==> src/rtl/clip_record_play_ctrl_if.sv <==
// ----------------------------------------------------------------------------
// clip_record_play_ctrl_if
// Bundles the control, strobe and BRAM-side signals of the clip record/play
// sequencer.
//   master : drives the buttons, clip selects and sample strobe, observes
//            the enables, address and status.
//   slave  : the sequencer itself.
// Optional Loop input exists only when LOOP_PLAY_EN is defined.
// ----------------------------------------------------------------------------
interface clip_record_play_ctrl_if #(
    parameter int unsigned NUM_CLIPS  = 2,
    parameter int unsigned CLIP_SEL_W = 1,
    parameter int unsigned ADDR_W     = 17
);
    // Control inputs to the sequencer
    logic                  Record;
    logic                  Play;
    logic                  Stop;
    logic [CLIP_SEL_W-1:0] Clip_no_r;
    logic [CLIP_SEL_W-1:0] Clip_no_p;
    logic                  sample_tick;
`ifdef LOOP_PLAY_EN
    logic                  Loop;
`endif

    // Sequencer outputs
    logic                  D_enable;
    logic                  S_enable;
    logic [NUM_CLIPS-1:0]  mem_en;
    logic                  mem_w_enable;
    logic [ADDR_W-1:0]     mem_addr;
    logic [NUM_CLIPS-1:0]  clip_valid;
    logic                  busy;
    logic                  done;

    modport master (
`ifdef LOOP_PLAY_EN
        output Loop,
`endif
        output Record, Play, Stop, Clip_no_r, Clip_no_p, sample_tick,
        input  D_enable, S_enable, mem_en, mem_w_enable, mem_addr,
        input  clip_valid, busy, done
    );

    modport slave (
`ifdef LOOP_PLAY_EN
        input  Loop,
`endif
        input  Record, Play, Stop, Clip_no_r, Clip_no_p, sample_tick,
        output D_enable, S_enable, mem_en, mem_w_enable, mem_addr,
        output clip_valid, busy, done
    );
endinterface

==> src/rtl/clip_record_play_ctrl.sv <==
// ----------------------------------------------------------------------------
// clip_record_play_ctrl
// Record/playback sequencer for NUM_CLIPS clip BRAMs with variable-length
// takes. An internal sample counter advances on each sample_tick; each clip
// keeps its recorded length so playback stops at the last recorded sample.
//
// Ports:
//   clock_i  : system clock
//   Reset_n  : asynchronous active-low reset
//   bus      : clip_record_play_ctrl_if.slave
//              in : Record, Play, Stop, Clip_no_r, Clip_no_p, sample_tick,
//                   Loop (only with LOOP_PLAY_EN)
//              out: D_enable, S_enable, mem_en (one-hot), mem_w_enable,
//                   mem_addr, clip_valid, busy, done
//
// Configuration macro: LOOP_PLAY_EN -- when defined, Loop=1 makes playback
// wrap to address 0 at the end of the clip instead of finishing.
//
// All outputs are registered and change on the same edge as the state.
// ----------------------------------------------------------------------------
module clip_record_play_ctrl #(
    parameter int unsigned NUM_CLIPS  = 2,
    parameter int unsigned CLIP_SEL_W = 1,
    parameter int unsigned ADDR_W     = 17,
    parameter int unsigned CLIP_LEN   = 100000
) (
    input logic                    clock_i,
    input logic                    Reset_n,
    clip_record_play_ctrl_if.slave bus
);

    localparam logic [ADDR_W-1:0] LastAddr = ADDR_W'(CLIP_LEN - 1);
    localparam logic [ADDR_W:0]   FullLen  = (ADDR_W + 1)'(CLIP_LEN);
    localparam logic [ADDR_W:0]   LenOne   = (ADDR_W + 1)'(1);

    typedef enum logic [1:0] {StIdle, StRec, StPlay, StFin} state_e;

    state_e                state_q, state_d;
    logic [CLIP_SEL_W-1:0] act_clip_q, act_clip_d;
    logic [ADDR_W-1:0]     mem_addr_q, mem_addr_d;
    logic [ADDR_W:0]       len_q [NUM_CLIPS];
    logic [ADDR_W:0]       len_d [NUM_CLIPS];
    logic [NUM_CLIPS-1:0]  clip_valid_q, clip_valid_d;

    // Registered outputs
    logic                  d_enable_q, d_enable_d;
    logic                  s_enable_q, s_enable_d;
    logic [NUM_CLIPS-1:0]  mem_en_q, mem_en_d;
    logic                  mem_w_enable_q, mem_w_enable_d;
    logic                  busy_q, busy_d;
    logic                  done_q, done_d;

    // Input qualification
    logic            rec_sel_ok;
    logic            play_sel_ok;
    logic            play_clip_ok;
    logic            loop_en;
    logic [ADDR_W:0] addr_plus1;
    logic [ADDR_W:0] cur_len;
    logic            play_last;

    assign rec_sel_ok   = 32'(bus.Clip_no_r) < NUM_CLIPS;
    assign play_sel_ok  = 32'(bus.Clip_no_p) < NUM_CLIPS;
    assign play_clip_ok = play_sel_ok && clip_valid_q[bus.Clip_no_p];

`ifdef LOOP_PLAY_EN
    assign loop_en = bus.Loop;
`else
    assign loop_en = 1'b0;
`endif

    // One extra bit so a full-length take (CLIP_LEN == 2**ADDR_W) is representable.
    assign addr_plus1 = {1'b0, mem_addr_q} + LenOne;
    assign cur_len    = len_q[act_clip_q];
    assign play_last  = (addr_plus1 == cur_len);

    // ------------------------------------------------------------------
    // State register
    // ------------------------------------------------------------------
    always_ff @(posedge clock_i or negedge Reset_n) begin
        if (!Reset_n) begin
            state_q <= StIdle;
        end else begin
            state_q <= state_d;
        end
    end

    // ------------------------------------------------------------------
    // Next-state and datapath
    // ------------------------------------------------------------------
    always_comb begin
        state_d      = state_q;
        act_clip_d   = act_clip_q;
        mem_addr_d   = mem_addr_q;
        len_d        = len_q;
        clip_valid_d = clip_valid_q;

        case (state_q)
            StIdle: begin
                // Record outranks Play when both are requested.
                if (bus.Record && rec_sel_ok) begin
                    state_d    = StRec;
                    act_clip_d = bus.Clip_no_r;
                    mem_addr_d = '0;
                end else if (bus.Play && play_clip_ok) begin
                    state_d    = StPlay;
                    act_clip_d = bus.Clip_no_p;
                    mem_addr_d = '0;
                end
            end

            StRec: begin
                if (bus.Stop) begin
                    // A tick coinciding with Stop still counts as a recorded sample.
                    state_d    = StFin;
                    mem_addr_d = '0;
                    len_d[act_clip_q] = bus.sample_tick ? addr_plus1 : {1'b0, mem_addr_q};
                end else if (bus.sample_tick) begin
                    if (mem_addr_q == LastAddr) begin
                        state_d           = StFin;
                        mem_addr_d        = '0;
                        len_d[act_clip_q] = FullLen;
                    end else begin
                        mem_addr_d = addr_plus1[ADDR_W-1:0];
                    end
                end
            end

            StPlay: begin
                if (bus.Stop) begin
                    state_d    = StFin;
                    mem_addr_d = '0;
                end else if (bus.sample_tick) begin
                    if (play_last) begin
                        mem_addr_d = '0;
                        if (!loop_en) begin
                            state_d = StFin;
                        end
                    end else begin
                        mem_addr_d = addr_plus1[ADDR_W-1:0];
                    end
                end
            end

            StFin: begin
                state_d    = StIdle;
                mem_addr_d = '0;
            end

            default: begin
                state_d    = StIdle;
                mem_addr_d = '0;
            end
        endcase

        // Validity follows the length written on entry to FIN; an empty take clears the clip.
        if (state_d == StFin && state_q != StFin) begin
            clip_valid_d[act_clip_q] = (len_d[act_clip_q] != '0);
        end
    end

    // ------------------------------------------------------------------
    // Output decode from the next state, so the registered outputs track
    // the state register edge for edge.
    // ------------------------------------------------------------------
    always_comb begin
        d_enable_d     = 1'b0;
        s_enable_d     = 1'b0;
        mem_en_d       = '0;
        mem_w_enable_d = 1'b0;
        done_d         = 1'b0;
        busy_d         = (state_d != StIdle);

        case (state_d)
            StRec: begin
                d_enable_d           = 1'b1;
                mem_w_enable_d       = 1'b1;
                mem_en_d[act_clip_d] = 1'b1;
            end
            StPlay: begin
                d_enable_d           = 1'b1;
                s_enable_d           = 1'b1;
                mem_en_d[act_clip_d] = 1'b1;
            end
            StFin: begin
                done_d = 1'b1;
            end
            default: begin
            end
        endcase
    end

    // ------------------------------------------------------------------
    // Datapath and output registers
    // ------------------------------------------------------------------
    always_ff @(posedge clock_i or negedge Reset_n) begin
        if (!Reset_n) begin
            act_clip_q     <= '0;
            mem_addr_q     <= '0;
            clip_valid_q   <= '0;
            d_enable_q     <= 1'b0;
            s_enable_q     <= 1'b0;
            mem_en_q       <= '0;
            mem_w_enable_q <= 1'b0;
            busy_q         <= 1'b0;
            done_q         <= 1'b0;
            for (int i = 0; i < int'(NUM_CLIPS); i++) begin
                len_q[i] <= '0;
            end
        end else begin
            act_clip_q     <= act_clip_d;
            mem_addr_q     <= mem_addr_d;
            clip_valid_q   <= clip_valid_d;
            d_enable_q     <= d_enable_d;
            s_enable_q     <= s_enable_d;
            mem_en_q       <= mem_en_d;
            mem_w_enable_q <= mem_w_enable_d;
            busy_q         <= busy_d;
            done_q         <= done_d;
            for (int i = 0; i < int'(NUM_CLIPS); i++) begin
                len_q[i] <= len_d[i];
            end
        end
    end

    assign bus.D_enable     = d_enable_q;
    assign bus.S_enable     = s_enable_q;
    assign bus.mem_en       = mem_en_q;
    assign bus.mem_w_enable = mem_w_enable_q;
    assign bus.mem_addr     = mem_addr_q;
    assign bus.clip_valid   = clip_valid_q;
    assign bus.busy         = busy_q;
    assign bus.done         = done_q;

endmodule

==> src/flat_wrapper.sv <==
// flat-port wrapper written by rule: the top's interface ports become plain ports
module clip_record_play_ctrl_flat 
#(
    parameter int unsigned NUM_CLIPS  = 2,
    parameter int unsigned CLIP_SEL_W = 1,
    parameter int unsigned ADDR_W     = 17,
    parameter int unsigned CLIP_LEN   = 100000
)
  (clock_i, Reset_n, bus_Record, bus_Play, bus_Stop, bus_Clip_no_r, bus_Clip_no_p, bus_sample_tick, bus_D_enable, bus_S_enable, bus_mem_en, bus_mem_w_enable, bus_mem_addr, bus_clip_valid, bus_busy, bus_done);
  clip_record_play_ctrl_if #(.NUM_CLIPS(NUM_CLIPS), .CLIP_SEL_W(CLIP_SEL_W), .ADDR_W(ADDR_W)) bus_i ();
  input logic clock_i;
  input logic Reset_n;
  input wire logic [$bits(bus_i.Record)-1:0] bus_Record;
  input wire logic [$bits(bus_i.Play)-1:0] bus_Play;
  input wire logic [$bits(bus_i.Stop)-1:0] bus_Stop;
  input wire logic [$bits(bus_i.Clip_no_r)-1:0] bus_Clip_no_r;
  input wire logic [$bits(bus_i.Clip_no_p)-1:0] bus_Clip_no_p;
  input wire logic [$bits(bus_i.sample_tick)-1:0] bus_sample_tick;
  output wire logic [$bits(bus_i.D_enable)-1:0] bus_D_enable;
  output wire logic [$bits(bus_i.S_enable)-1:0] bus_S_enable;
  output wire logic [$bits(bus_i.mem_en)-1:0] bus_mem_en;
  output wire logic [$bits(bus_i.mem_w_enable)-1:0] bus_mem_w_enable;
  output wire logic [$bits(bus_i.mem_addr)-1:0] bus_mem_addr;
  output wire logic [$bits(bus_i.clip_valid)-1:0] bus_clip_valid;
  output wire logic [$bits(bus_i.busy)-1:0] bus_busy;
  output wire logic [$bits(bus_i.done)-1:0] bus_done;
  assign bus_i.Record = bus_Record;
  assign bus_i.Play = bus_Play;
  assign bus_i.Stop = bus_Stop;
  assign bus_i.Clip_no_r = bus_Clip_no_r;
  assign bus_i.Clip_no_p = bus_Clip_no_p;
  assign bus_i.sample_tick = bus_sample_tick;
  assign bus_D_enable = bus_i.D_enable;
  assign bus_S_enable = bus_i.S_enable;
  assign bus_mem_en = bus_i.mem_en;
  assign bus_mem_w_enable = bus_i.mem_w_enable;
  assign bus_mem_addr = bus_i.mem_addr;
  assign bus_clip_valid = bus_i.clip_valid;
  assign bus_busy = bus_i.busy;
  assign bus_done = bus_i.done;
  clip_record_play_ctrl #(.NUM_CLIPS(NUM_CLIPS), .CLIP_SEL_W(CLIP_SEL_W), .ADDR_W(ADDR_W), .CLIP_LEN(CLIP_LEN)) u_core (.clock_i(clock_i), .Reset_n(Reset_n), .bus(bus_i));
endmodule
==> config.mk <==
export PLATFORM = ihp-sg13g2
export DESIGN_NAME = clip_record_play_ctrl_flat
export DESIGN_NICKNAME = d
export VERILOG_FILES = /design/src/rtl/clip_record_play_ctrl_if.sv /design/src/rtl/clip_record_play_ctrl.sv /design/src/flat_wrapper.sv
export SDC_FILE = /design/constraint.sdc
export NUM_CORES = 1
export LEC_CHECK = 0
export ABC_AREA = 1
export BUFFER_PORTS_ARGS = -buffer_cell sg13g2_buf_2
export CORE_MARGIN = 20
export CORE_UTILIZATION = 23
export CTS_CLUSTER_SIZE = 5
export DETAILED_ROUTE_END_ITERATION = 10
export PLACE_DENSITY = 0.45
export RECOVER_POWER = 100
export SLEW_MARGIN = 15
export SYNTH_ARGS = -nofsm -noshare
export SYNTH_HDL_FRONTEND = slang
export SYNTH_SLANG_ARGS = --single-unit
==> constraint.sdc <==
create_clock -name clock_i -period 4.7 [get_ports clock_i]
set_clock_uncertainty 0.1 [all_clocks]
set_input_delay 0.94 -clock clock_i [delete_from_list [all_inputs] [get_ports clock_i]]
set_output_delay 0.94 -clock clock_i [all_outputs]
set_load 0.01 [all_outputs]
# Word level (Yosys, flattened, before mapping)
# Index checks and enable logic that the tools add are counted.
# totals
inputBits	8
reg_bits	65
# classes
n_lt_le_gt_ge	7
addsub	1
mux	47
reduce_logical	10
n_bitwise	4
n_eq_ne	12
# op_table
operator	count
$mux W18	8
$mux W36	4
$mux W17	8
$pmux W17 S4	1
$bwmux W36	1
$and A24 B24 Y24	1
$not A24 Y24	1
$add A17 B1 Y18 const B	1
$demux W18 S1	1
$eq A18 B18 Y1	1
$mux W2	9
$reduce_bool A18 Y1	1
$eq A17 B17 Y1 const B	1
$or A12 B12 Y12	1
$mux W1	11
$eq A2 B2 Y1 const B	4
$pmux W2 S4	1
$lt A1 B2 Y1 const B	3
$ne A3 B3 Y1 const B	2
$logic_and A1 B1 Y1	5
$eq A2 B1 Y1 const B	2
$ne A3 B2 Y1 const B	1
$reduce_and A3 Y1	1
$bwmux W2	1
other kinds (9)	11

# Logic depth before layout (Yosys ltp)
# depth
word_depth	16
mapped_depth	24

# Worst setup path before layout
# Ideal clock, no wire load.
# synth_timing
path_type	input port to flip-flop
start	input bus_Stop
end	register u_core.clip_valid_q[0], in the netlist u_core.bus.clip_valid[0]
slack_ns	2.198
stages	17
arrival_ns	2.283
path_buffers	0
cell_sequence	inv_1 > nor2_1 > inv_1 > nor2_1 > inv_1 > nand2_1 > inv_1 > a22oi_1 > inv_1 > nor3_1 > nand4_1 > nand2_1 > nand2_1 > nor2_1 > nand2_1 > nand2_1 > nand2_1
# synth_lines
item	line_no	text
start: declaration	flat_wrapper.sv:15	input wire logic [$bits(bus_i.Stop)-1:0] bus_Stop;
end signal: assignment	clip_record_play_ctrl.sv:213	clip_valid_q <= clip_valid_d;
end: declaration	clip_record_play_ctrl.sv:43	logic [NUM_CLIPS-1:0] clip_valid_q, clip_valid_d;

# Worst setup path in the final report
# layout_timing
start	register u_core.mem_addr_q[0], in the netlist u_core.bus.mem_addr[0]
end	register u_core.mem_addr_q[11], in the netlist u_core.bus.mem_addr[11]
# layout_between
elab_chain_len	6
elab_cells_between_ends	10
# layout_lines
item	line_no	text
start: declaration	clip_record_play_ctrl.sv:40	logic [ADDR_W-1:0] mem_addr_q, mem_addr_d;
start signal: assignment	clip_record_play_ctrl.sv:212	mem_addr_q <= mem_addr_d;
$add A17 B1 Y18	clip_record_play_ctrl.sv:73	assign addr_plus1 = {1'b0, mem_addr_q} + LenOne;
$eq A18 B18 Y1	clip_record_play_ctrl.sv:75	assign play_last = (addr_plus1 == cur_len);
$mux W17	clip_record_play_ctrl.sv:134	if (play_last) begin
$mux W17	clip_record_play_ctrl.sv:133	end else if (bus.sample_tick) begin
$mux W17	clip_record_play_ctrl.sv:130	if (bus.Stop) begin
$pmux W17 S4 *	clip_record_play_ctrl.sv:98	case (state_q)
# Every way passes the cells marked *; elsewhere a longest branch is shown, timed or not. The select of a mux whose other input is x is not followed.
# A chain may end at the register's enable or synchronous reset.

==> flow_summary.toml <==
[worst_hold_path]
hold_depth = 2
worstHoldEndpoint = "u_core.bus.clip_valid[1]"
hp-start = "u_core.bus.clip_valid[1]"
hold_class = "reg2reg"

[drt]
firstDrtPassIters = 4
routed-wl-metal3_um = 9220
num_vias = 4253
drt-total-wl_um = 18400
drc = 0
ant_nets = 0
post_drt_wl_per_cell_um = 26.6
route.metal4.wl_um = 1080
routedLengthmetal2_um = 8130
avgViaCountPerCell = 6.15
first_iter_violations = 182

[setup_path]
cp_max_fo = 8
ff2ff_path_depth = 16
r2r-end = "u_core.bus.mem_addr[11]"
critPathArrivalTime_ns = 3.40
setup.worst_path.start_class = "flop"
r2r_start = "u_core.bus.mem_addr[0]"
cp-end-kind = "flop"
cp.required_ns = 4.77
crit_type = "reg2reg"
regToRegSetupSlack_ns = 1.36

[global_route]
antenna_found_initial = 0
grt_overflow = 0
grt_pass1_wl_um = 28100
track_usage = 0.0511
grt_pass1_vias = 4197
grt_max_degree = 17

[die]
initial_core_util = 0.237
dieArea_um2 = 49600
core-area_um2 = 32400
dieHeight_um = 223
io-pin-count = 34
nWellTaps = 0
die_w_um = 223
num_rows = 47

[cts]
numCtsBuffers = 17
clock_latency_ns = 0.30
cts-hold-fix-buffers = 0
post_cts_resized = 0
numClockSinks = 65
htreeDepth = 4
tritoncts = "done"
clockBufferDepth = 2
post-cts-setup-buffers = 0
clk_pin_slew_ns = 0.03
cts-root-buf = "buf_8"

[layout]
final_cell_mix = "nand2_1 (140), inv_1 (104), buf_1 (67), dfrbpq_1 (65)"
final_common_cell = "nand2_1"
n_antenna_cell = 0
finalNetCount = 687
utilization = 0.272
drive_gt1_frac = 0.0303
synthToLayoutAreaGrowth_pct = 14.6

[power]
power_leakage_nw = 1500
vdd_ir_drop_max_mv = 3.29
powerDensity_nw_per_um2 = 290

[timing]
relSlewSlack = 0.825
max_freq_mhz = 300
final_hold_viol_count = 0
worst_slew_pin_slew_ns = 0.438
tns_ns = 0
min_period_over_period = 0.710
finalCriticalPeriod_ns = 3.34
worst_slack_ns = 1.36
drv_fanout = 1
rsz0062_at_grt = "false"
setup_viol = 0
drv_slew = 0

[logic_synthesis]
synth_nets = 619
syn_area_um2 = 7680
avgSynthCellArea_um2 = 12.6
seq_area_frac_synth = 0.415
syn-instance-count = 611
synthDistinctLibCells = 26
yosysWarnings = 1
synth_seq_cells = 65

[placed_design]
dp_hpwl_um = 14800
dp_slack_ns = 1.39
numPortBuffers = 33
place.gp.congestion = 0.527

[run_status]
status = "complete, but fails checks"
violations = "fanout limit"

[run]
cap_violations = 0
## critical path, stage by stage (launching register included)
cell and delay [ns]:
dfrbpq_1 0.25, nand2_1 0.10, nor3_1 0.21, nand4_1 0.30, nor3_1 0.35, nand3_1 0.26, nor3_1 0.26, nand3_1 0.26
nand2_1 0.14, nand2_1 0.09, nor2b_1 0.09, nand2_1 0.07, nand2_1 0.10, a21oi_1 0.24, buf_1 0.21, nand2b_1 0.09
o21ai_1 0.09
## sequential cells by signal (all words and copies together) (netlist names)
| name | cells |
|---|---|
| u_core.len_q | 36 |
| u_core.bus.mem_addr | 17 |
| u_core.bus.clip_valid | 2 |
| u_core.bus.mem_en | 2 |
| u_core.state_q | 2 |
| u_core.act_clip_q | 1 |
| u_core.bus.D_enable | 1 |
| u_core.bus.S_enable | 1 |
| u_core.bus.busy | 1 |
| u_core.bus.done | 1 |
| u_core.bus.mem_w_enable | 1 |
## metal layers
layer   vias to the layer above  track usage  share of wire
Metal1                     2167            -              -
Metal2                     1900        0.111           0.44
Metal3                      182       0.0917           0.50
Metal4                        4      0.00420          0.059
Metal5                        -            0        0.00043
## area by class of cell
type | count | area (µm²)
multi-input cells | 435 | 3780
clock buffers | 17 | 749
fillers | 2271 | 23600
clock inverters | 15 | 81.6
flip-flops and latches | 65 | 3180
inverters | 89 | 484
repair buffers | 71 | 523
## logic make-up after synthesis
family / after synthesis / synth area share
XOR/XNOR: 19 / 0.0359
AND/OR/NAND/NOR: 305 / 0.324
flip-flops: 65 / 0.415
buffers and inverters: 111 / 0.0860
AO/OA/AOI/OAI: 111 / 0.140
## worst max path at each step
stage	from	end	slack, ns	cells after the start
floorplan	bus_Stop	u_core.bus.clip_valid[0]	2.20	17
global placement	bus_Stop	u_core.bus.clip_valid[1]	1.46	18
detailed placement	bus_Stop	u_core.bus.clip_valid[0]	1.39	18
CTS	bus_Stop	u_core.bus.clip_valid[0]	1.66	18
global route	u_core.bus.mem_addr[0]	u_core.bus.mem_addr[11]	0.99	16
finish	u_core.bus.mem_addr[0]	u_core.bus.mem_addr[11]	1.36	16
## where the power goes
part           internal, W  switching, W
Sequential        0.000977     0.0000681
Combinational     0.000264      0.000501
Clock             0.000518      0.000220
Total              0.00176      0.000789
## Yosys cell counts, drive strengths merged
cell,instances,share of area
a22oi,23,0.032
o21ai,61,0.072
and2,1,0.0012
buf,22,0.023
nand2b,22,0.026
nand3b,4,0.0066
a21oi,22,0.027
nor2b,11,0.013
and3,1,0.0017
nor3,16,0.022
nand3,42,0.050
dfrbpq,65,0.41
nand2,140,0.14
nor2,61,0.059
xnor2,16,0.030
a21o,5,0.0083
xor2,3,0.0057
nor4,2,0.0028
inv,89,0.063
nand4,5,0.0071
## stage by stage
step / area [µm²] / cells / total power [W] / hold slack [ns]
3_3_place_gp: 8080 / 660 / 0.00184 / 0.213
5_1_grt: 8800 / 692 / 0.00271 / 0.246
6_report: 8800 / 692 / 0.00255 / 0.217
4_1_cts: 8910 / 692 / 0.00259 / 0.226
3_5_place_dp: 8080 / 660 / 0.00184 / 0.217
2_1_floorplan: 7680 / 611 / 0.00158 / 0.185
Power figures use the tool's default switching activity.
